File: src/rtl/adder_rr_arbiter_pkg.sv
// ---------------------------------------------------------------------------
// adder_rr_arbiter_pkg
// Shared definitions for the round-robin adder arbiter:
//   - FSM state encoding (IDLE / EXEC / RESP)
//   - operand width of the shared adder
//   - packed operand bundle latched at grant time
// No ports (package).
// ---------------------------------------------------------------------------
package adder_rr_arbiter_pkg;

   localparam int OPW = 32;

   localparam logic [1:0] ST_IDLE = 2'd0;
   localparam logic [1:0] ST_EXEC = 2'd1;
   localparam logic [1:0] ST_RESP = 2'd2;

   typedef struct packed {
      logic [OPW-1:0] a;
      logic [OPW-1:0] b;
      logic           cin;
   } opnd_t;

endpackage

File: src/rtl/adder_rr_arbiter_adder32_cla.sv
// ---------------------------------------------------------------------------
// adder32_cla
// Registered 32-bit carry-lookahead adder. Carries are resolved per 4-bit
// group from group generate/propagate terms; sum and carry-out are captured
// on a rising edge while enabled and otherwise hold.
// Ports:
//   clk      clock
//   rst_n_i  synchronous active-low reset, clears sum_o / cout_o
//   en_i     capture enable
//   a_i, b_i operands (OPW bits)
//   cin_i    carry-in
//   sum_o    registered sum, (a+b+cin) mod 2^OPW
//   cout_o   registered carry-out
// ---------------------------------------------------------------------------
module adder32_cla
   import adder_rr_arbiter_pkg::*;
(
   input  logic           clk,
   input  logic           rst_n_i,
   input  logic           en_i,
   input  logic [OPW-1:0] a_i,
   input  logic [OPW-1:0] b_i,
   input  logic           cin_i,
   output logic [OPW-1:0] sum_o,
   output logic           cout_o
);

   localparam int NGRP = OPW / 4;

   logic [OPW-1:0]  gen;
   logic [OPW-1:0]  prop;
   logic [NGRP-1:0] grp_g;
   logic [NGRP-1:0] grp_p;
   logic [OPW-1:0]  sum_d;
   logic            cout_d;
   logic            gcarry;
   logic            bcarry;

   always_comb begin
      gen   = a_i & b_i;
      prop  = a_i ^ b_i;
      grp_g = '0;
      grp_p = '0;
      for (int k = 0; k < NGRP; k++) begin
         grp_g[k] = gen[4*k+3]
                  | (prop[4*k+3] & gen[4*k+2])
                  | (prop[4*k+3] & prop[4*k+2] & gen[4*k+1])
                  | (prop[4*k+3] & prop[4*k+2] & prop[4*k+1] & gen[4*k]);
         grp_p[k] = &prop[4*k +: 4];
      end
   end

   // Group carries chain through the lookahead terms; bits inside a group
   // are derived from that group's carry-in.
   always_comb begin
      sum_d  = '0;
      gcarry = cin_i;
      bcarry = 1'b0;
      for (int k = 0; k < NGRP; k++) begin
         bcarry = gcarry;
         for (int j = 0; j < 4; j++) begin
            sum_d[4*k+j] = prop[4*k+j] ^ bcarry;
            bcarry       = gen[4*k+j] | (prop[4*k+j] & bcarry);
         end
         gcarry = grp_g[k] | (grp_p[k] & gcarry);
      end
      cout_d = gcarry;
   end

   always_ff @(posedge clk) begin
      if (!rst_n_i) begin
         sum_o  <= '0;
         cout_o <= 1'b0;
      end else if (en_i) begin
         sum_o  <= sum_d;
         cout_o <= cout_d;
      end
   end

endmodule

File: src/rtl/adder_rr_arbiter.sv
// ---------------------------------------------------------------------------
// adder_rr_arbiter
// Shares one registered 32-bit adder among NREQ requesters. A round-robin
// grant is issued combinationally in IDLE, operands are latched, the adder
// runs for one cycle in EXEC, and the result is presented in RESP until the
// consumer accepts it.
// Ports:
//   clk        clock
//   rst        synchronous active-high reset
//   req_valid  per-requester request            [NREQ]
//   req_ready  per-requester accept (one-hot/0) [NREQ]
//   req_a      operand A, requester i at [32i+31:32i]
//   req_b      operand B, same packing
//   req_cin    per-requester carry-in          [NREQ]
//   rsp_valid  result available
//   rsp_ready  result accepted by consumer
//   rsp_id     owner of the result             [IDW]
//   rsp_sum    a+b+cin mod 2^32
//   rsp_cout   carry-out of a+b+cin
//   busy       high outside IDLE
// ---------------------------------------------------------------------------
module adder_rr_arbiter
   import adder_rr_arbiter_pkg::*;
#(
   parameter int NREQ = 4,
   parameter int IDW  = 2
) (
   input  logic                clk,
   input  logic                rst,
   input  logic [NREQ-1:0]     req_valid,
   output logic [NREQ-1:0]     req_ready,
   input  logic [NREQ*OPW-1:0] req_a,
   input  logic [NREQ*OPW-1:0] req_b,
   input  logic [NREQ-1:0]     req_cin,
   output logic                rsp_valid,
   input  logic                rsp_ready,
   output logic [IDW-1:0]      rsp_id,
   output logic [OPW-1:0]      rsp_sum,
   output logic                rsp_cout,
   output logic                busy
);

   logic [1:0]     state_q, state_d;
   logic [IDW-1:0] last_q, last_d;
   logic [IDW-1:0] gid_q;
   opnd_t          opnd_q;
   opnd_t          opnd_sel;

   logic           any_req;
   logic           found;
   logic           grant_en;
   logic [IDW-1:0] grant_idx;
   logic [IDW-1:0] cand;
   int             idx;

   logic           add_en;
   logic           add_rst_n;
   logic [OPW-1:0] add_sum;
   logic           add_cout;

   // Round-robin search: first requester at or after last_grant+1, wrapping.
   always_comb begin
      any_req   = |req_valid;
      found     = 1'b0;
      grant_idx = '0;
      idx       = 0;
      cand      = '0;
      for (int i = 1; i <= NREQ; i++) begin
         idx = int'(last_q) + i;
         if (idx >= NREQ) idx = idx - NREQ;
         cand = IDW'(idx);
         if (!found && req_valid[cand]) begin
            found     = 1'b1;
            grant_idx = cand;
         end
      end
   end

   assign grant_en  = (state_q == ST_IDLE) && any_req;
   assign req_ready = grant_en ? (NREQ'(1) << grant_idx) : '0;

   always_comb begin
      opnd_sel.a   = req_a[grant_idx*OPW +: OPW];
      opnd_sel.b   = req_b[grant_idx*OPW +: OPW];
      opnd_sel.cin = req_cin[grant_idx];
   end

   always_comb begin
      state_d = state_q;
      last_d  = last_q;
      case (state_q)
         ST_IDLE: begin
            if (any_req) begin
               state_d = ST_EXEC;
               last_d  = grant_idx;
            end
         end
         ST_EXEC: state_d = ST_RESP;
         ST_RESP: if (rsp_ready) state_d = ST_IDLE;
         default: state_d = ST_IDLE;
      endcase
   end

   always_ff @(posedge clk) begin
      if (rst) begin
         state_q <= ST_IDLE;
         last_q  <= IDW'(NREQ - 1);
      end else begin
         state_q <= state_d;
         last_q  <= last_d;
      end
   end

   // Operand and owner capture at grant time; meaningful only while busy.
   always_ff @(posedge clk) begin
      if (grant_en) begin
         opnd_q <= opnd_sel;
         gid_q  <= grant_idx;
      end
   end

   // Adder clears together with the FSM so an aborted operation leaves no
   // stale result behind.
   assign add_en    = (state_q == ST_EXEC);
   assign add_rst_n = ~rst;

   adder32_cla u_adder (
      .clk     (clk),
      .rst_n_i (add_rst_n),
      .en_i    (add_en),
      .a_i     (opnd_q.a),
      .b_i     (opnd_q.b),
      .cin_i   (opnd_q.cin),
      .sum_o   (add_sum),
      .cout_o  (add_cout)
   );

   assign rsp_valid = (state_q == ST_RESP);
   assign rsp_id    = rsp_valid ? gid_q    : '0;
   assign rsp_sum   = rsp_valid ? add_sum  : '0;
   assign rsp_cout  = rsp_valid ? add_cout : 1'b0;
   assign busy      = (state_q != ST_IDLE);

endmodule

File: config.mk
export PLATFORM = asap7
export DESIGN_NAME = adder_rr_arbiter
export DESIGN_NICKNAME = d
export VERILOG_FILES = /design/src/rtl/adder_rr_arbiter_pkg.sv /design/src/rtl/adder_rr_arbiter_adder32_cla.sv /design/src/rtl/adder_rr_arbiter.sv
export SDC_FILE = /design/constraint.sdc
export NUM_CORES = 1
export LEC_CHECK = 0
export ABC_AREA = 0
export CAP_MARGIN = 40
export CORE_UTILIZATION = 55
export CORNER = BC
export CTS_CLUSTER_SIZE = 28
export DETAILED_ROUTE_END_ITERATION = 10
export DONT_BUFFER_PORTS = 1
export GPL_ROUTABILITY_DRIVEN = 0
export PLACE_DENSITY = 0.8
export SETUP_SLACK_MARGIN = 30.0
export SYNTH_ARGS = -nofsm -noshare
export SYNTH_HDL_FRONTEND = slang
export SYNTH_SLANG_ARGS = --single-unit
File: constraint.sdc
# times in ps, capacitances in fF
create_clock -name clk -period 520 [get_ports clk]
set_input_delay 104 -clock clk [delete_from_list [all_inputs] [get_ports clk]]
set_output_delay 104 -clock clk [all_outputs]
set_load 10 [all_outputs]
File: asap7_excerpts/config.mk
# Excerpt of asap7/config.mk
# A value set with ?= is a default, which the design's own settings replace.
export DONT_USE_CELLS          = *x1p*_ASAP7* *xp*_ASAP7*
export DONT_USE_CELLS          += SDF* ICG*
export MIN_ROUTING_LAYER       ?= M2
export MIN_CLK_ROUTING_LAYER   ?= M4
export MAX_ROUTING_LAYER       ?= M7
File: asap7_excerpts/tech.lef
# Excerpt of asap7/lef/asap7_tech_1x_201209.lef
LAYER M1
  TYPE ROUTING ;
  DIRECTION VERTICAL ;
  PITCH 0.036 ;
  WIDTH 0.018 ;
END M1
LAYER M2
  TYPE ROUTING ;
  DIRECTION HORIZONTAL ;
  WIDTH 0.018 ;
  PITCH 0.045 0.036 ;
END M2
LAYER M3
  TYPE ROUTING ;
  DIRECTION VERTICAL ;
  PITCH 0.036 ;
  WIDTH 0.018 ;
END M3
LAYER M4
  TYPE ROUTING ;
  DIRECTION HORIZONTAL ;
  PITCH 0.048 ;
  WIDTH 0.024 ;
END M4
LAYER M5
  TYPE ROUTING ;
  DIRECTION VERTICAL ;
  PITCH 0.048 ;
  WIDTH 0.024 ;
END M5
LAYER M6
  TYPE ROUTING ;
  DIRECTION HORIZONTAL ;
  PITCH 0.064 ;
  WIDTH 0.032 ;
END M6
LAYER M7
  TYPE ROUTING ;
  DIRECTION VERTICAL ;
  PITCH 0.064 ;
  WIDTH 0.032 ;
  TYPE ROUTING ;
  DIRECTION VERTICAL ;
END M7
# Excerpt of asap7/lef/asap7sc7p5t_28_R_1x_220121a.lef
SITE asap7sc7p5t
  CLASS CORE ;
  SIZE 0.054 BY 0.270 ;
END asap7sc7p5t
File: asap7_excerpts/setRC.tcl
# Excerpt of asap7/setRC.tcl
# Resistance in kohm and capacitance in fF, per um of wire. Final timing uses extracted values instead.
set_layer_rc -layer M2 -resistance 4.62311E-02 -capacitance 1.84542E-01
set_layer_rc -layer M3 -resistance 3.63251E-02 -capacitance 1.53955E-01
set_layer_rc -layer M4 -resistance 2.03083E-02 -capacitance 1.89434E-01
set_layer_rc -layer M5 -resistance 1.93005E-02 -capacitance 1.71593E-01
set_layer_rc -layer M6 -resistance 1.18619E-02 -capacitance 1.76146E-01
set_layer_rc -layer M7 -resistance 1.25311E-02 -capacitance 1.47030E-01
set_wire_rc -signal -resistance 3.23151E-02 -capacitance 1.73323E-01
set_wire_rc -clock -resistance 5.13971E-02 -capacitance 1.44549E-01
File: asap7_excerpts/cells.lib
/* Parts of the Liberty data used for synthesis and timing (excerpt, values as in the source). It
   holds, for a selection of cell families, the type with the most total area after synthesis of run
   1. Some cells of the worst setup path after layout of run 1 are included. Some of that path's
   arcs have their delay table, with only the index points near the path's slews and loads. Where
   several tables fit an arc's edges, the slowest sets its delay; tables that set no delay on this
   path are left out. Further tables are examples, with their first few index points only. Units and
   nominal conditions, the same in each file, are given once. Other cells, attributes and tables are
   omitted. */
/* asap7/lib/NLDM/asap7sc7p5t_AO_RVT_FF_nldm_211120.lib.gz */
library (asap7sc7p5t_AO_RVT_FF_nldm_211120) {
  delay_model : table_lookup;
  capacitive_load_unit (1,ff);
  leakage_power_unit : "1pW";
  time_unit : "1ps";
  voltage_unit : "1V";
  nom_temperature : 0;
  nom_voltage : 0.77;
  operating_conditions (PVT_0P77V_0C) {
    process : 1;
    temperature : 0;
    voltage : 0.77;
  }
  lu_table_template (delay_template_7x7_x1) {
    variable_1 : input_net_transition;
    variable_2 : total_output_net_capacitance;
  }
  cell (AO21x1_ASAP7_75t_R) {
    area : 0.08748;
    leakage_power () {
      value : 82.0151;
    }
    pin (Y) {
      direction : output;
      function : "(A1 * A2) + (B)";
      max_capacitance : 46.08;
    }
    pin (A1) {
      direction : input;
      capacitance : 0.620008;
    }
    pin (A2) {
      direction : input;
      capacitance : 0.634173;
    }
    pin (B) {
      direction : input;
      capacitance : 0.634463;
    }
  }
  cell (AOI211x1_ASAP7_75t_R) {
    area : 0.17496;
    pin (Y) {
      direction : output;
      function : "(!A1 * !B * !C) + (!A2 * !B * !C)";
      max_capacitance : 46.08;
      timing () {
        related_pin : "B";
        timing_sense : negative_unate;
        timing_type : combinational;
        when : "(!A1 * A2 * !C)";
        cell_rise (delay_template_7x7_x1) {
          index_1 ("10, 20");
          index_2 ("0.72, 1.44");
          values ( \
            "10.4852, 13.2972", \
            "12.3582, 15.5187" \
          );
        }
      }
    }
    pin (A1) {
      direction : input;
      capacitance : 0.91577;
    }
    pin (A2) {
      direction : input;
      capacitance : 0.997;
    }
    pin (B) {
      direction : input;
      capacitance : 0.975073;
    }
    pin (C) {
      direction : input;
      capacitance : 1.05968;
    }
  }
}
/* asap7/lib/NLDM/asap7sc7p5t_SIMPLE_RVT_FF_nldm_211120.lib.gz */
library (asap7sc7p5t_SIMPLE_RVT_FF_nldm_250407) {
  lu_table_template (delay_template_7x7) {
    variable_1 : input_net_transition;
    variable_2 : total_output_net_capacitance;
  }
  cell (AND2x2_ASAP7_75t_R) {
    area : 0.08748;
    cell_leakage_power : 91.3895;
    leakage_power () {
      value : 91.3895;
    }
    pin (Y) {
      direction : output;
      function : "(A * B)";
      max_capacitance : 92.16;
    }
    pin (A) {
      direction : input;
      capacitance : 0.565527;
    }
    pin (B) {
      direction : input;
      capacitance : 0.577011;
    }
  }
  cell (FAx1_ASAP7_75t_R) {
    area : 0.20412;
    cell_leakage_power : 145.43;
    leakage_power () {
      value : 145.43;
    }
    pin (CON) {
      direction : output;
      function : "(!A * !B) + (!A * !CI) + (!B * !CI)";
      max_capacitance : 46.08;
      timing () {
        related_pin : "CI";
        timing_sense : negative_unate;
        timing_type : combinational;
        when : "(A * !B)";
        cell_fall (delay_template_7x7) {
          index_1 ("40, 80, 160");
          index_2 ("0.72, 1.44");
          values ( \
            "19.2568, 23.4233", \
            "24.2047, 29.6151", \
            "30.1801, 37.2975" \
          );
        }
      }
    }
    pin (SN) {
      direction : output;
      function : "(A * B * !CI) + (A * !B * CI) + (!A * B * CI) + (!A * !B * !CI)";
      max_capacitance : 46.08;
    }
    pin (A) {
      direction : input;
      capacitance : 2.04328;
    }
    pin (B) {
      direction : input;
      capacitance : 2.24198;
    }
    pin (CI) {
      direction : input;
      capacitance : 1.65129;
    }
  }
  cell (NAND2x1_ASAP7_75t_R) {
    area : 0.08748;
    cell_leakage_power : 73.0228;
    leakage_power () {
      value : 73.0228;
    }
    pin (Y) {
      direction : output;
      function : "(!A) + (!B)";
      max_capacitance : 46.08;
    }
    pin (A) {
      direction : input;
      capacitance : 1.07898;
    }
    pin (B) {
      direction : input;
      capacitance : 1.08055;
    }
  }
  cell (OR5x1_ASAP7_75t_R) {
    area : 0.11664;
    pin (Y) {
      direction : output;
      function : "(A) + (B) + (C) + (D) + (E)";
      max_capacitance : 46.08;
      timing () {
        related_pin : "C";
        timing_sense : positive_unate;
        timing_type : combinational;
        cell_fall (delay_template_7x7) {
          index_1 ("5, 10, 20");
          index_2 ("0.72, 1.44");
          values ( \
            "29.7342, 32.9143", \
            "30.6795, 33.8577", \
            "32.4741, 35.6496" \
          );
        }
      }
    }
    pin (A) {
      direction : input;
      capacitance : 0.56734;
    }
    pin (B) {
      direction : input;
      capacitance : 0.522478;
    }
    pin (C) {
      direction : input;
      capacitance : 0.520474;
    }
    pin (D) {
      direction : input;
      capacitance : 0.52088;
    }
    pin (E) {
      direction : input;
      capacitance : 0.561649;
    }
  }
  cell (XOR2x2_ASAP7_75t_R) {
    area : 0.16038;
    pin (Y) {
      direction : output;
      function : "(A * !B) + (!A * B)";
      max_capacitance : 92.16;
      timing () {
        related_pin : "A";
        timing_sense : non_unate;
        timing_type : combinational;
        cell_fall (delay_template_7x7) {
          index_1 ("40, 80");
          index_2 ("1.44, 2.88");
          values ( \
            "28.8609, 31.5017", \
            "36.4853, 39.239" \
          );
        }
      }
    }
    pin (A) {
      direction : input;
      capacitance : 0.995826;
    }
    pin (B) {
      direction : input;
      capacitance : 1.08174;
    }
  }
}
/* asap7/lib/NLDM/asap7sc7p5t_SEQ_RVT_FF_nldm_220123.lib */
library (asap7sc7p5t_SEQ_RVT_FF_nldm_220123) {
  lu_table_template (delay_template_7x7) {
    variable_1 : input_net_transition;
    variable_2 : total_output_net_capacitance;
  }
  power_lut_template (passive_power_template_7x1) {
    variable_1 : input_transition_time;
  }
  cell (DFFHQNx1_ASAP7_75t_R) {
    area : 0.2916;
    leakage_power () {
      value : 150.698;
    }
    pin (QN) {
      direction : output;
      function : "IQN";
      max_capacitance : 46.08;
      timing () {
        related_pin : "CLK";
        timing_sense : non_unate;
        timing_type : rising_edge;
        cell_rise (delay_template_7x7) {
          index_1 ("10, 20, 40");
          index_2 ("5.76, 11.52");
          values ( \
            "53.2093, 69.1807", \
            "55.7888, 71.7458", \
            "59.4977, 75.4545" \
          );
        }
      }
    }
    pin (CLK) {
      direction : input;
      capacitance : 0.52201;
      internal_power () {
        when : "(!D * !QN)";
        fall_power (passive_power_template_7x1) {
          index_1 ("5, 10");
          values ( \
            "0.729938, 0.724046" \
          );
        }
      }
    }
    pin (D) {
      direction : input;
      capacitance : 0.62135;
    }
    ff (IQN,IQNN) {
      clocked_on : "CLK";
      next_state : "!D";
    }
  }
}
The excerpt's cells in the synthesized netlist of run 1
instances and area
  cell                           count  total area (sq um)
  DFFHQNx1                       104    30.326
  AND2x2                         152    13.297
  AO21x1                         109    9.535
  NAND2x1                        77     6.736
  FAx1                           24     4.899
  XOR2x2                         18     2.887
  AOI211x1                       5      0.875
  OR5x1                          2      0.233
  types not in the excerpt (29)  431    41.728
  all cells                      922    110.516

Slew, load and delay along the final worst setup path of run 1
Loads are pin plus wire capacitance. Wire resistance can move a delay away from a plain table lookup.

launch
  kind = register -> register
  launch clock arrival = 50.9 ps

arcs
  cell      arc        edges         wire delay to the input (ps)  input slew (ps)  fanout  load capacitance (fF)  arc delay (ps)
  DFFHQNx1  CLK -> QN  rise -> rise  0.0                           24.1             5       6.72                   59.0
  XOR2x2    A -> Y     rise -> fall  0.5                           48.8             2       1.35                   30.4
  AND5x1    C -> Y     fall -> fall  0.1                           9.2              3       2.76                   21.7
  OR5x1     C -> Y     fall -> fall  0.2                           17.1             1       0.85                   32.5
  AO221x1   B1 -> Y    fall -> fall  0.1                           12.1             2       2.31                   25.7
  OA211x2   B -> Y     fall -> fall  0.3                           17.1             2       2.65                   31.6
  AOI211x1  B -> Y     fall -> rise  0.5                           14.6             1       1.10                   12.9
  AOI211x1  B -> Y     rise -> fall  0.1                           18.2             1       2.03                   13.6
  FAx1      CI -> CON  fall -> rise  0.3                           27.8             1       0.73                   20.0
  INVx1     A -> Y     rise -> fall  0.0                           29.0             1       1.77                   12.5
  FAx1      CI -> CON  fall -> rise  0.2                           15.8             2       2.82                   27.9
  FAx1      CI -> CON  rise -> fall  0.1                           46.9             1       1.14                   22.6
  XNOR2x2   B -> Y     fall -> rise  0.1                           29.1             1       1.30                   25.8
  XNOR2x2   B -> Y     rise -> rise  0.1                           9.0              1       0.72                   20.3
  OA211x2   A2 -> Y    rise -> rise  0.1                           7.0              1       0.92                   18.3

at the end point
  arrival = 428.6 ps
  required time = 562.7 ps
  path slack = 134.1 ps

==> impl_metrics.tcl, run 1 <==
set metrics [dict create \
    syn2layout_area_growth_pct 1.148 \
    combPwrFrac_pct 54.5 \
    m2_length_um 947 \
    ant_nets 0 \
    grt.overflow.total 0 \
    hold_violations 0 \
    grt_pass1_vias 7558 \
    grt_max_degree 78 \
    portBuffers 0 \
    whs_ps 45.67 \
    start_util_pct 55.64 \
    synthArstFlopShare_pct 0 \
    diodes 0 \
    cts_setup_buffers 0 \
    fmax_mhz 2591 \
    finalCritPeriodShare_pct 74.21 \
    critPathLaunch "opnd_q[43]$_DFFE_PP_" \
    finalSetupViolations 0 \
    crit_fanout 5 \
    io_pins 308 \
    remaining_drc_errors 0 \
    dr_wl_m3_mm 1.105 \
    h-tree-depth 3 \
    cts_max_path_buffers 2 \
    cts-root-buf "BUFx4" \
    p_leak_nw 70.10 \
    ys_top_cells_by_area "DFFHQNx1 27%, AND2x2 12%, AO21x1 8.6%, NAND2x1 6.1%, AO221x1 4.6%" \
    grt_first_pass_wirelength_mm 3.916 \
    clkPwrFrac_pct 11.5 \
    syn_inst 922 \
    route.vias.total 7958 \
    synth_most_common_cell "AND2x2" \
    cts_made_buffers 9 \
    max_cap_violations 0 \
    cts_sinks 104 \
    ys_types 37 \
    row_count 52 \
    die_y_um 16.18 \
    timing.rr.start "opnd_q[43]$_DFFE_PP_" \
    tightest_slew_ps 172.2 \
    grt_usage_pct 11.75 \
    wl_m4_um 335 \
    cts_tree "done" \
    vias_per_cell 8.079 \
    drive_gt1_share_pct 36.78 \
    r2r_slack_ps 134 \
    syn_nets 1213 \
    die_area_um2 261.6 \
    end_kind "flip-flop" \
    dpl.hpwl_mm 2.141 \
    finalNetCount 1167 \
    worstHoldPathType "in2reg" \
    min-delay-start "rst" \
    path_clk_slew_ps 24 \
    min_period_ps 385.9 \
    reg2reg_to "u_adder.sum_o[31]$_SDFFE_PP0P_" \
    synthTopCellsByCount "152 x AND2x2, 109 x AO21x1, 104 x DFFHQNx1, 77 x NAND2x1, 68 x INVx1" \
    dieWidth_um 16.18 \
    fin_setup_tns_ps 0 \
    ys_seq_elements 104 \
    crit_type "reg2reg" \
    crit_arrival_ps 429 \
    synth_top_cell_area_share_pct 27.44 \
    drtIter0Drc 251 \
    firstDrtPassIters 4 \
    core_area_um2 198.6 \
    rsz0062_at_grt "no" \
    start_kind "flip-flop" \
    finalMaxSlewViolations 0 \
    nFillCells 985 \
    relSlewSlack_pct 46.20 \
    sw_frac_of_total_pct 39.39 \
    finClkSkew_ps 4.670 \
    netSwitchingPower_mw 0.6575 \
    synthFlopType "DFFHQNx1" \
    postCtsHoldBufs 0 \
    wire_per_inst_um 2.672 \
    r2r_cells 14 \
    power_density_mw_per_mm2 14930 \
    pwr-share-seq_pct 34.0 \
    p_int_mw 1.011 \
    ir_drop_v 0.003372 \
    post_cts_resized 0 \
    netlist_area_um2 110.5 \
    p_total_mw 1.669 \
    status "finished, final reports clean" \
    wirelength_mm 2.632 \
    ys_seq_area_share_pct 27.44 \
    insertion_delay_ps 51 \
    yosysWarnings 1 \
    cp-endpoint "u_adder.sum_o[31]$_SDFFE_PP0P_" \
    cp_data_required_time_ps 563 \
    syn_area_per_cell_um2 0.1199 \
    yosysTopAreaCell "DFFHQNx1" \
]
[through the flow]
stage	setup slack, ps	util (%)	cells	area, µm²
2_1_floorplan	149.7	-	922	110.5
4_1_cts	135.1	56.28	985	111.8
3_5_place_dp	131.5	55.28	969	109.8
3_3_place_gp	138.9	55.12	968	109.5
6_report	134.1	56.28	985	111.8
5_1_grt	122.3	56.28	985	111.8
[cell type report]
class / count / area (µm²) / share of cell area (%)
sequential: 104 / 30.33 / 27.13
multi-input combinational: 683 / 72.38 / 64.74
clock inverter: 4 / 0.3937 / 0.3522
clock buffer: 12 / 1.589 / 1.422
inverter: 69 / 3.047 / 2.726
tap: 104 / 3.033 / 2.713
timing repair buffer: 9 / 1.021 / 0.9130
[sequential cells by signal, indices dropped and copies added, names as in the netlist]
name and cells:
gid_q 2, last_q 2, opnd_q 65, state_q 2, u_adder.cout_o 1, u_adder.sum_o 32
[worst min-delay path by stage]
stage / endpoint / slack (ps) / cells past startpoint
2_1_floorplan: gid_q[0]$_DFFE_PP_ / 45 / 2
3_3_place_gp: u_adder.cout_o$_SDFFE_PP0P_ / 47 / 2
3_5_place_dp: u_adder.cout_o$_SDFFE_PP0P_ / 47 / 2
4_1_cts: state_q[1]$_SDFFE_PP0P_ / 45 / 1
5_1_grt: state_q[1]$_SDFFE_PP0P_ / 43 / 1
6_report: state_q[1]$_SDFFE_PP0P_ / 46 / 1
[power groups by stage]
stage | clock network, mW | logic, mW | registers (mW)
after floorplan | 0 | 0.831 | 0.564
after global placement | 0 | 0.895 | 0.579
after detailed placement | 0 | 0.902 | 0.580
after CTS | 0.191 | 0.905 | 0.568
after global routing | 0.199 | 0.949 | 0.574
final | 0.192 | 0.909 | 0.568
[layout by cell type (no fill, tap or decap), types with 5 or more instances in the layout]
master,synthesis,final
OR2x2,7,7
BUFx3,6,8
AOI211x1,5,5
NOR2x1,56,56
OR3x1,35,35
FAx1,24,24
AND3x1,11,10
AO221x1,35,35
OA21x2,38,38
OA211x2,35,35
DFFHQNx1,104,104
AND2x2,152,152
AO22x1,15,15
MAJx2,9,9
BUFx4,0,9
XNOR2x2,12,12
AO21x1,109,109
INVx1,68,68
AO22x2,19,19
XOR2x2,18,18
NAND2x1,77,76
[critical path: stages, from the launching register on]
cell      delay (ps)
DFFHQNx1          59
XOR2x2            30
AND5x1            22
OR5x1             33
AO221x1           26
OA211x2           32
AOI211x1          13
AOI211x1          14
FAx1              20
INVx1             12
FAx1              28
FAx1              23
XNOR2x2           26
XNOR2x2           20
OA211x2           18
[kinds of logic (layout without fill, tap and decap cells)]
| group | count (synthesis) | in the layout | synth area share (%) |
|---|---|---|---|
| buffers and inverters | 135 | 94 | 7.269 |
| AOI/OAI and AO/OA | 267 | 267 | 27.02 |
| DFF | 104 | 104 | 27.44 |
| adders and majority gates | 33 | 33 | 5.501 |
| xor gates and xnor gates | 30 | 30 | 4.354 |
| and+or+nand+nor | 353 | 353 | 28.42 |
[routing by layer]
layer | up-vias | global-route usage, % | part of all wire, %
M7 | - | 0 | 0
M3 | 663 | 21.15 | 42
M6 | 0 | 0 | 0
M2 | 4094 | 26.06 | 36
M4 | 199 | 4.617 | 13
M5 | 0 | 6.330 | 9.2
M1 | 3002 | - | -
No activity file was read; power rests on OpenSTA's default activity.
==> run 2: changes to the inputs <==
--- a/config.mk
+++ b/config.mk
@@ -13,7 +13,7 @@
 export DETAILED_ROUTE_END_ITERATION = 10
 export DONT_BUFFER_PORTS = 1
 export GPL_ROUTABILITY_DRIVEN = 0
-export PLACE_DENSITY = 0.8
+export PLACE_DENSITY = 0.83
 export SETUP_SLACK_MARGIN = 30.0
 export SYNTH_ARGS = -nofsm -noshare
 export SYNTH_HDL_FRONTEND = slang
==> constraint.sdc (replaced) <==
# times in ps, capacitances in fF
create_clock -name clk -period 320 [get_ports clk]
set_input_delay 64 -clock clk [delete_from_list [all_inputs] [get_ports clk]]
set_output_delay 64 -clock clk [all_outputs]
set_load 10 [all_outputs]
==> run 2 against run 1 <==
- the flow now finishes with violations (negative setup slack)
- register-to-register slack worse by 180 ps
- die area stayed put
- total power is 80% higher
- global-route usage increased by 1.3 points
==> impl_metrics.tcl, run 2 (synthesized netlist as in run 1, its figures left out) <==
set metrics [dict create \
    status "finished with violations" \
    violations "negative setup slack" \
    fin_ws_ps -42.14 \
    end_kind "flip-flop" \
    fmax_mhz 2761 \
    relSlewSlack_pct 60.74 \
    regMostFlops "opnd_q" \
    cts_made_buffers 9 \
    grt_usage_pct 13.05 \
    wire_per_inst_um 2.588 \
    grt_first_pass_wirelength_mm 4.339 \
    layout_common_cells "152 x AND2x2, 136 x BUFx3, 109 x AO21x1" \
    route.vias.total 8739 \
    finalSetupViolations 11 \
    final_common_cell "AND2x2" \
    grt_pass1_vias 8196 \
    slowest_stage "DFFHQNx1" \
    syn2layout_area_growth_pct 13.38 \
    crit_type "reg2reg" \
    die_area_um2 261.6 \
    largest_reg_flops 65 \
    dpl.cell_count 1082 \
    reg_top3 "opnd_q: 65 flops, u_adder.sum_o: 32 flops" \
    die_y_um 16.18 \
    insertion_delay_ps 52 \
    grt_max_degree 80 \
    finClkSkew_ps 5.319 \
    cts_sinks 104 \
    drive_gt1_share_pct 46.73 \
    io_pins 308 \
    crit_arrival_ps 411 \
    dpl_cell_area_um2 120.3 \
    cp_slowest_stage_delay_ps 47 \
    power_density_mw_per_mm2 24030 \
    p_total_mw 3.011 \
    start_util_pct 55.64 \
    p_leak_nw 81.93 \
    fin_setup_tns_ps -126.9 \
    min_period_ps 362.1 \
    cts_tree "done" \
    core_area_um2 198.6 \
    firstDrtPassIters 4 \
    portBuffers 0 \
    diodes 0 \
    worstHoldPathType "in2reg" \
    wirelength_mm 2.917 \
    cts-root-buf "BUFx4" \
    finalCritPeriodShare_pct 113.2 \
    row_count 52 \
    grt.overflow.total 0 \
    vias_per_cell 7.754 \
    post-place-ws_ps -46.46 \
    drtIter0Drc 265 \
    crit_fanout 5 \
    cp_data_required_time_ps 369 \
    tightest_slew_ps 125.6 \
    remaining_drc_errors 0 \
    max_cap_violations 0 \
    finalMaxSlewViolations 0 \
    instances_no_fill 1127 \
    h-tree-depth 3 \
    whs_ps 6.955 \
    ir_drop_v 0.007128 \
    cts_max_path_buffers 2 \
    ant_nets 0 \
    hold_violations 0 \
    rsz0062_at_grt "yes" \
    finish.utilization_pct 63.08 \
    start_kind "flip-flop" \
    finish.instance_area_um2 125.3 \
    postCtsHoldBufs 0 \
    crit_chain "BUFx3 > OA22x2 > AOI21x1 > OR4x1 > OA211x2 > OA211x2 > AOI211x1 > AOI211x1 > FAx1 > INVx1 > FAx1 > FAx1 > XNOR2x2 > XNOR2x2 > OA211x2" \
    dieWidth_um 16.18 \
    finalNetCount 1309 \
    dpl.hpwl_mm 2.343 \
    critPathBufInv 2 \
    cp_top_family "compound AO/OA/AOI/OAI gates" \
    path_clk_slew_ps 25 \
    nFillCells 938 \
]
-- run 2: cell count changes in the layout (fill, tap and decap cells not counted), sizes merged --
cell / before / now
BUF: 21 / 160
AND3: 12 / 14
OA31: 1 / 2
-- run 2: timing repair --
action	CTS	global route
setup buffers	19	7
setup endpoints to repair	22	55
hold endpoints to repair	0	0
gates cloned	3	0
pin swaps	26	12
resized for setup	10	5
-- run 2: final timing paths --
check        cells past startpoint  slack (ps)                              to                   startpoint
min                              1           7         state_q[1]$_SDFFE_PP0P_                          rst
min reg2reg                      2          48     u_adder.cout_o$_SDFFE_PP0P_  u_adder.cout_o$_SDFFE_PP0P_
max reg2reg                     15         -42  u_adder.sum_o[31]$_SDFFE_PP0P_         opnd_q[15]$_DFFE_PP_
max                             15         -42  u_adder.sum_o[31]$_SDFFE_PP0P_         opnd_q[15]$_DFFE_PP_
-- run 2: cell type report --
cell class / count / area (µm²) / share of cell area, %
multi-input cells: 686 / 73.31 / 58.51
flip-flops and latches: 104 / 30.40 / 24.26
repair buffers: 148 / 13.94 / 11.12
inverters: 69 / 3.062 / 2.444
well taps: 104 / 3.033 / 2.420
clock buffers: 12 / 1.225 / 0.9774
clock inverters: 4 / 0.3353 / 0.2676
-- run 2: per-layer routing --
metal | wire [µm] | share of wire (%) | GRT usage [%] | vias to the layer above
M7 | 0 | 0 | 0 | -
M6 | 0 | 0 | 0 | 0
M5 | 239 | 8.2 | 5.988 | 0
M4 | 407 | 14 | 5.737 | 197
M3 | 1307 | 45 | 24.93 | 796
M2 | 961 | 33 | 27.60 | 4454
M1 | - | - | - | 3292
-- run 2: power by group --
group,switching (mW),internal [mW]
registers,0.139,0.736
clock network,0.170,0.0949
logic,0.852,1.02
-- run 2: worst reg2reg max path, stage delays in order (launching register included) --
cell      delay, ps
DFFHQNx1         47
BUFx3            17
OA22x2           17
AOI21x1          12
OR4x1            28
OA211x2          29
OA211x2          31
AOI211x1         14
AOI211x1         14
FAx1             20
INVx1            12
FAx1             26
FAx1             22
XNOR2x2          25
XNOR2x2          24
OA211x2          21
==> run 3: changes to the inputs <==
--- a/config.mk
+++ b/config.mk
@@ -7,14 +7,16 @@
 export LEC_CHECK = 0
 export ABC_AREA = 0
 export CAP_MARGIN = 40
-export CORE_UTILIZATION = 55
+export CORE_UTILIZATION = 58
 export CORNER = BC
 export CTS_CLUSTER_SIZE = 28
 export DETAILED_ROUTE_END_ITERATION = 10
 export DONT_BUFFER_PORTS = 1
 export GPL_ROUTABILITY_DRIVEN = 0
-export PLACE_DENSITY = 0.83
+export PLACE_DENSITY = 0.86
 export SETUP_SLACK_MARGIN = 30.0
 export SYNTH_ARGS = -nofsm -noshare
 export SYNTH_HDL_FRONTEND = slang
+export SYNTH_HIERARCHICAL = 1
+export SYNTH_MINIMUM_KEEP_SIZE = 0
 export SYNTH_SLANG_ARGS = --single-unit
==> run 3 against run 2 <==
- the flow still finishes with violations (negative setup slack)
- cell count fell by 3.1%
- first-iteration DRC count rose by 83%
- via count grew 8.2%
- count of clock-buffer cells in the layout decreased by 1
- largest cell class unchanged
- largest power group unchanged
==> impl_metrics.tcl, run 3 <==
set metrics [dict create \
    row_count 51 \
    crit_arrival_ps 411 \
    end_kind "flip-flop" \
    dpl.hpwl_mm 2.382 \
    finalSetupViolations 17 \
    path_clk_slew_ps 23 \
    grt_first_pass_wirelength_mm 4.357 \
    critPathBufInv 2 \
    crit_chain "INVx1 > XOR2x2 > AND5x1 > AO21x1 > OR3x2 > AO221x1 > OA211x2 > OR5x1 > AND3x2 > FAx1 > INVx1 > FAx1 > FAx1 > XNOR2x2 > OA211x2" \
    regMostFlops "opnd_q" \
    ys_types 34 \
    synthArstFlopShare_pct 0 \
    cts_sinks 104 \
    synth_most_common_cell "OA211x2" \
    ant_nets 0 \
    crit_type "reg2reg" \
    synthFlopType "DFFHQNx1" \
    synth_top_cell_area_share_pct 26.39 \
    postCtsHoldBufs 0 \
    critPathMostFrequentCell "FAx1" \
    dieWidth_um 16.08 \
    h-tree-depth 3 \
    p_leak_nw 76.46 \
    status "finished with violations" \
    wirelength_mm 2.975 \
    wl_m4_um 493 \
    slowest_stage "DFFHQNx1" \
    whs_ps 12.84 \
    diodes 0 \
    cts_made_buffers 9 \
    ys_seq_area_share_pct 26.39 \
    ys_top_cells_by_area "DFFHQNx1 26%, OA211x2 17%, AO21x1 8.4%, AO221x1 8.1%, AND2x2 5.7%" \
    wire_per_inst_um 2.724 \
    start_util_pct 59.43 \
    fin_ws_ps -49.06 \
    cp_data_required_time_ps 362 \
    dr_wl_m3_mm 1.287 \
    drtIter0Drc 484 \
    final_common_cell "OA211x2" \
    syn_nets 1260 \
    finalMaxSlewViolations 0 \
    max_cap_violations 0 \
    min_period_ps 369.1 \
    tightest_slew_ps 145.2 \
    start_kind "flip-flop" \
    cts_max_path_buffers 2 \
    layout_common_cells "166 x OA211x2, 126 x INVx1, 110 x AO21x1" \
    drive_gt1_share_pct 45.66 \
    cp_slowest_stage_delay_ps 42 \
    finalNetCount 1276 \
    m2_length_um 966 \
    ir_drop_v 0.006622 \
    synthTopCellsByCount "166 x OA211x2, 132 x INVx1, 110 x AO21x1, 104 x DFFHQNx1, 75 x AND2x2" \
    relSlewSlack_pct 54.63 \
    dpl.cell_count 1055 \
    core_area_um2 193.3 \
    worstHoldPathType "in2reg" \
    ys_seq_elements 104 \
    syn_area_per_cell_um2 0.1186 \
    remaining_drc_errors 0 \
    portBuffers 0 \
    finalCritPeriodShare_pct 115.3 \
    grt.overflow.total 0 \
    fmax_mhz 2710 \
    instances_no_fill 1092 \
    cp_top_family "compound AO/OA/AOI/OAI gates" \
    syn2layout_area_growth_pct 6.357 \
    netlist_area_um2 114.9 \
    power_density_mw_per_mm2 24690 \
    yosysTopAreaCell "DFFHQNx1" \
    reg_top3 "opnd_q: 65 flops, u_adder/sum_o: 32 flops" \
    grt_pass1_vias 8388 \
    crit_fanout 3 \
    yosysWarnings 33 \
    hold_violations 0 \
    finClkSkew_ps 4.005 \
    grt_usage_pct 13.16 \
    cts-root-buf "BUFx4" \
    firstDrtPassIters 5 \
    vias_per_cell 8.658 \
    p_total_mw 3.017 \
    rsz0062_at_grt "yes" \
    largest_reg_flops 65 \
    syn_inst 969 \
    io_pins 308 \
    cts_tree "done" \
    die_y_um 16.08 \
    violations "negative setup slack" \
    route.vias.total 9454 \
    die_area_um2 258.4 \
    fin_setup_tns_ps -386.3 \
    grt_max_degree 129 \
    insertion_delay_ps 51 \
]
-- run 3: cells by family after synthesis --
kind of cell / Yosys count / share of synthesized area [%]
buffers and inverters: 222 / 11.27
AO/OA/AOI/OAI: 359 / 35.57
adder cells (fa/ha/maj): 38 / 5.862
XOR/XNOR: 30 / 4.187
AND/OR/NAND/NOR: 216 / 16.72
flip-flops: 104 / 26.39
-- run 3: layer usage --
metal	GRT usage (%)	vias up
M6	0	0
M4	5.798	228
M2	29.43	4811
M3	23.68	987
M5	6.018	2
M7	0	-
M1	-	3426
-- run 3: layout make-up --
cell class,count,area [µm²]
well taps,102,2.974
repair buffers,95,9.127
multi-input cells,643,72.08
clock inverters,5,0.4520
inverters,132,5.861
flip-flops and latches,104,30.33
clock buffers,11,1.385
fillers,970,71.12
-- run 3: repair_timing --
| item | 4_1_cts | 5_1_grt |
|---|---|---|
| endpoints found under the setup margin | 48 | 52 |
| pin swaps | 14 | 17 |
| hold endpoints to repair | 0 | 0 |
| setup buffers | 9 | 10 |
| resized for setup | 34 | 9 |
| cloned | 0 | 2 |
-- run 3: final timing paths --
| kind | start | endpoint | slack (ps) | cells after the start |
|---|---|---|---|---|
| max | opnd_q[42]$_DFFE_PP_ | u_adder/sum_o[31]$_SDFFE_PN0P_ | -49 | 15 |
| min | rst | last_q[0]$_SDFFE_PP1P_ | 13 | 1 |
| min reg2reg | gid_q[1]$_DFFE_PP_ | gid_q[1]$_DFFE_PP_ | 40 | 1 |
| max reg2reg | opnd_q[42]$_DFFE_PP_ | u_adder/sum_o[31]$_SDFFE_PN0P_ | -49 | 15 |
-- run 3: power by group --
part | internal, mW | leakage (nW) | switching (mW) | total, mW
combinational | 0.992 | 58.8 | 0.895 | 1.89
sequential | 0.754 | 16.2 | 0.0791 | 0.833
clock | 0.121 | 1.48 | 0.175 | 0.296
-- run 3: stage by stage --
step | util [%] | setup slack (ps) | area, µm²
finish | 63.21 | -49.06 | 122.2
floorplan | - | -47.58 | 114.9
CTS | 62.53 | -47.16 | 120.9
global placement | 60.66 | -42.73 | 117.3
global route | 63.21 | -56.84 | 122.2
detailed placement | 60.82 | -51.20 | 117.6
-- run 3: worst register-to-register path: stages (launching register included) --
cell      delay [ps]
DFFHQNx1          42
INVx1             16
XOR2x2            24
AND5x1            17
AO21x1            21
OR3x2             25
AO221x1           23
OA211x2           30
OR5x1             30
AND3x2            15
FAx1              14
INVx1             13
FAx1              28
FAx1              21
XNOR2x2           24
OA211x2           18
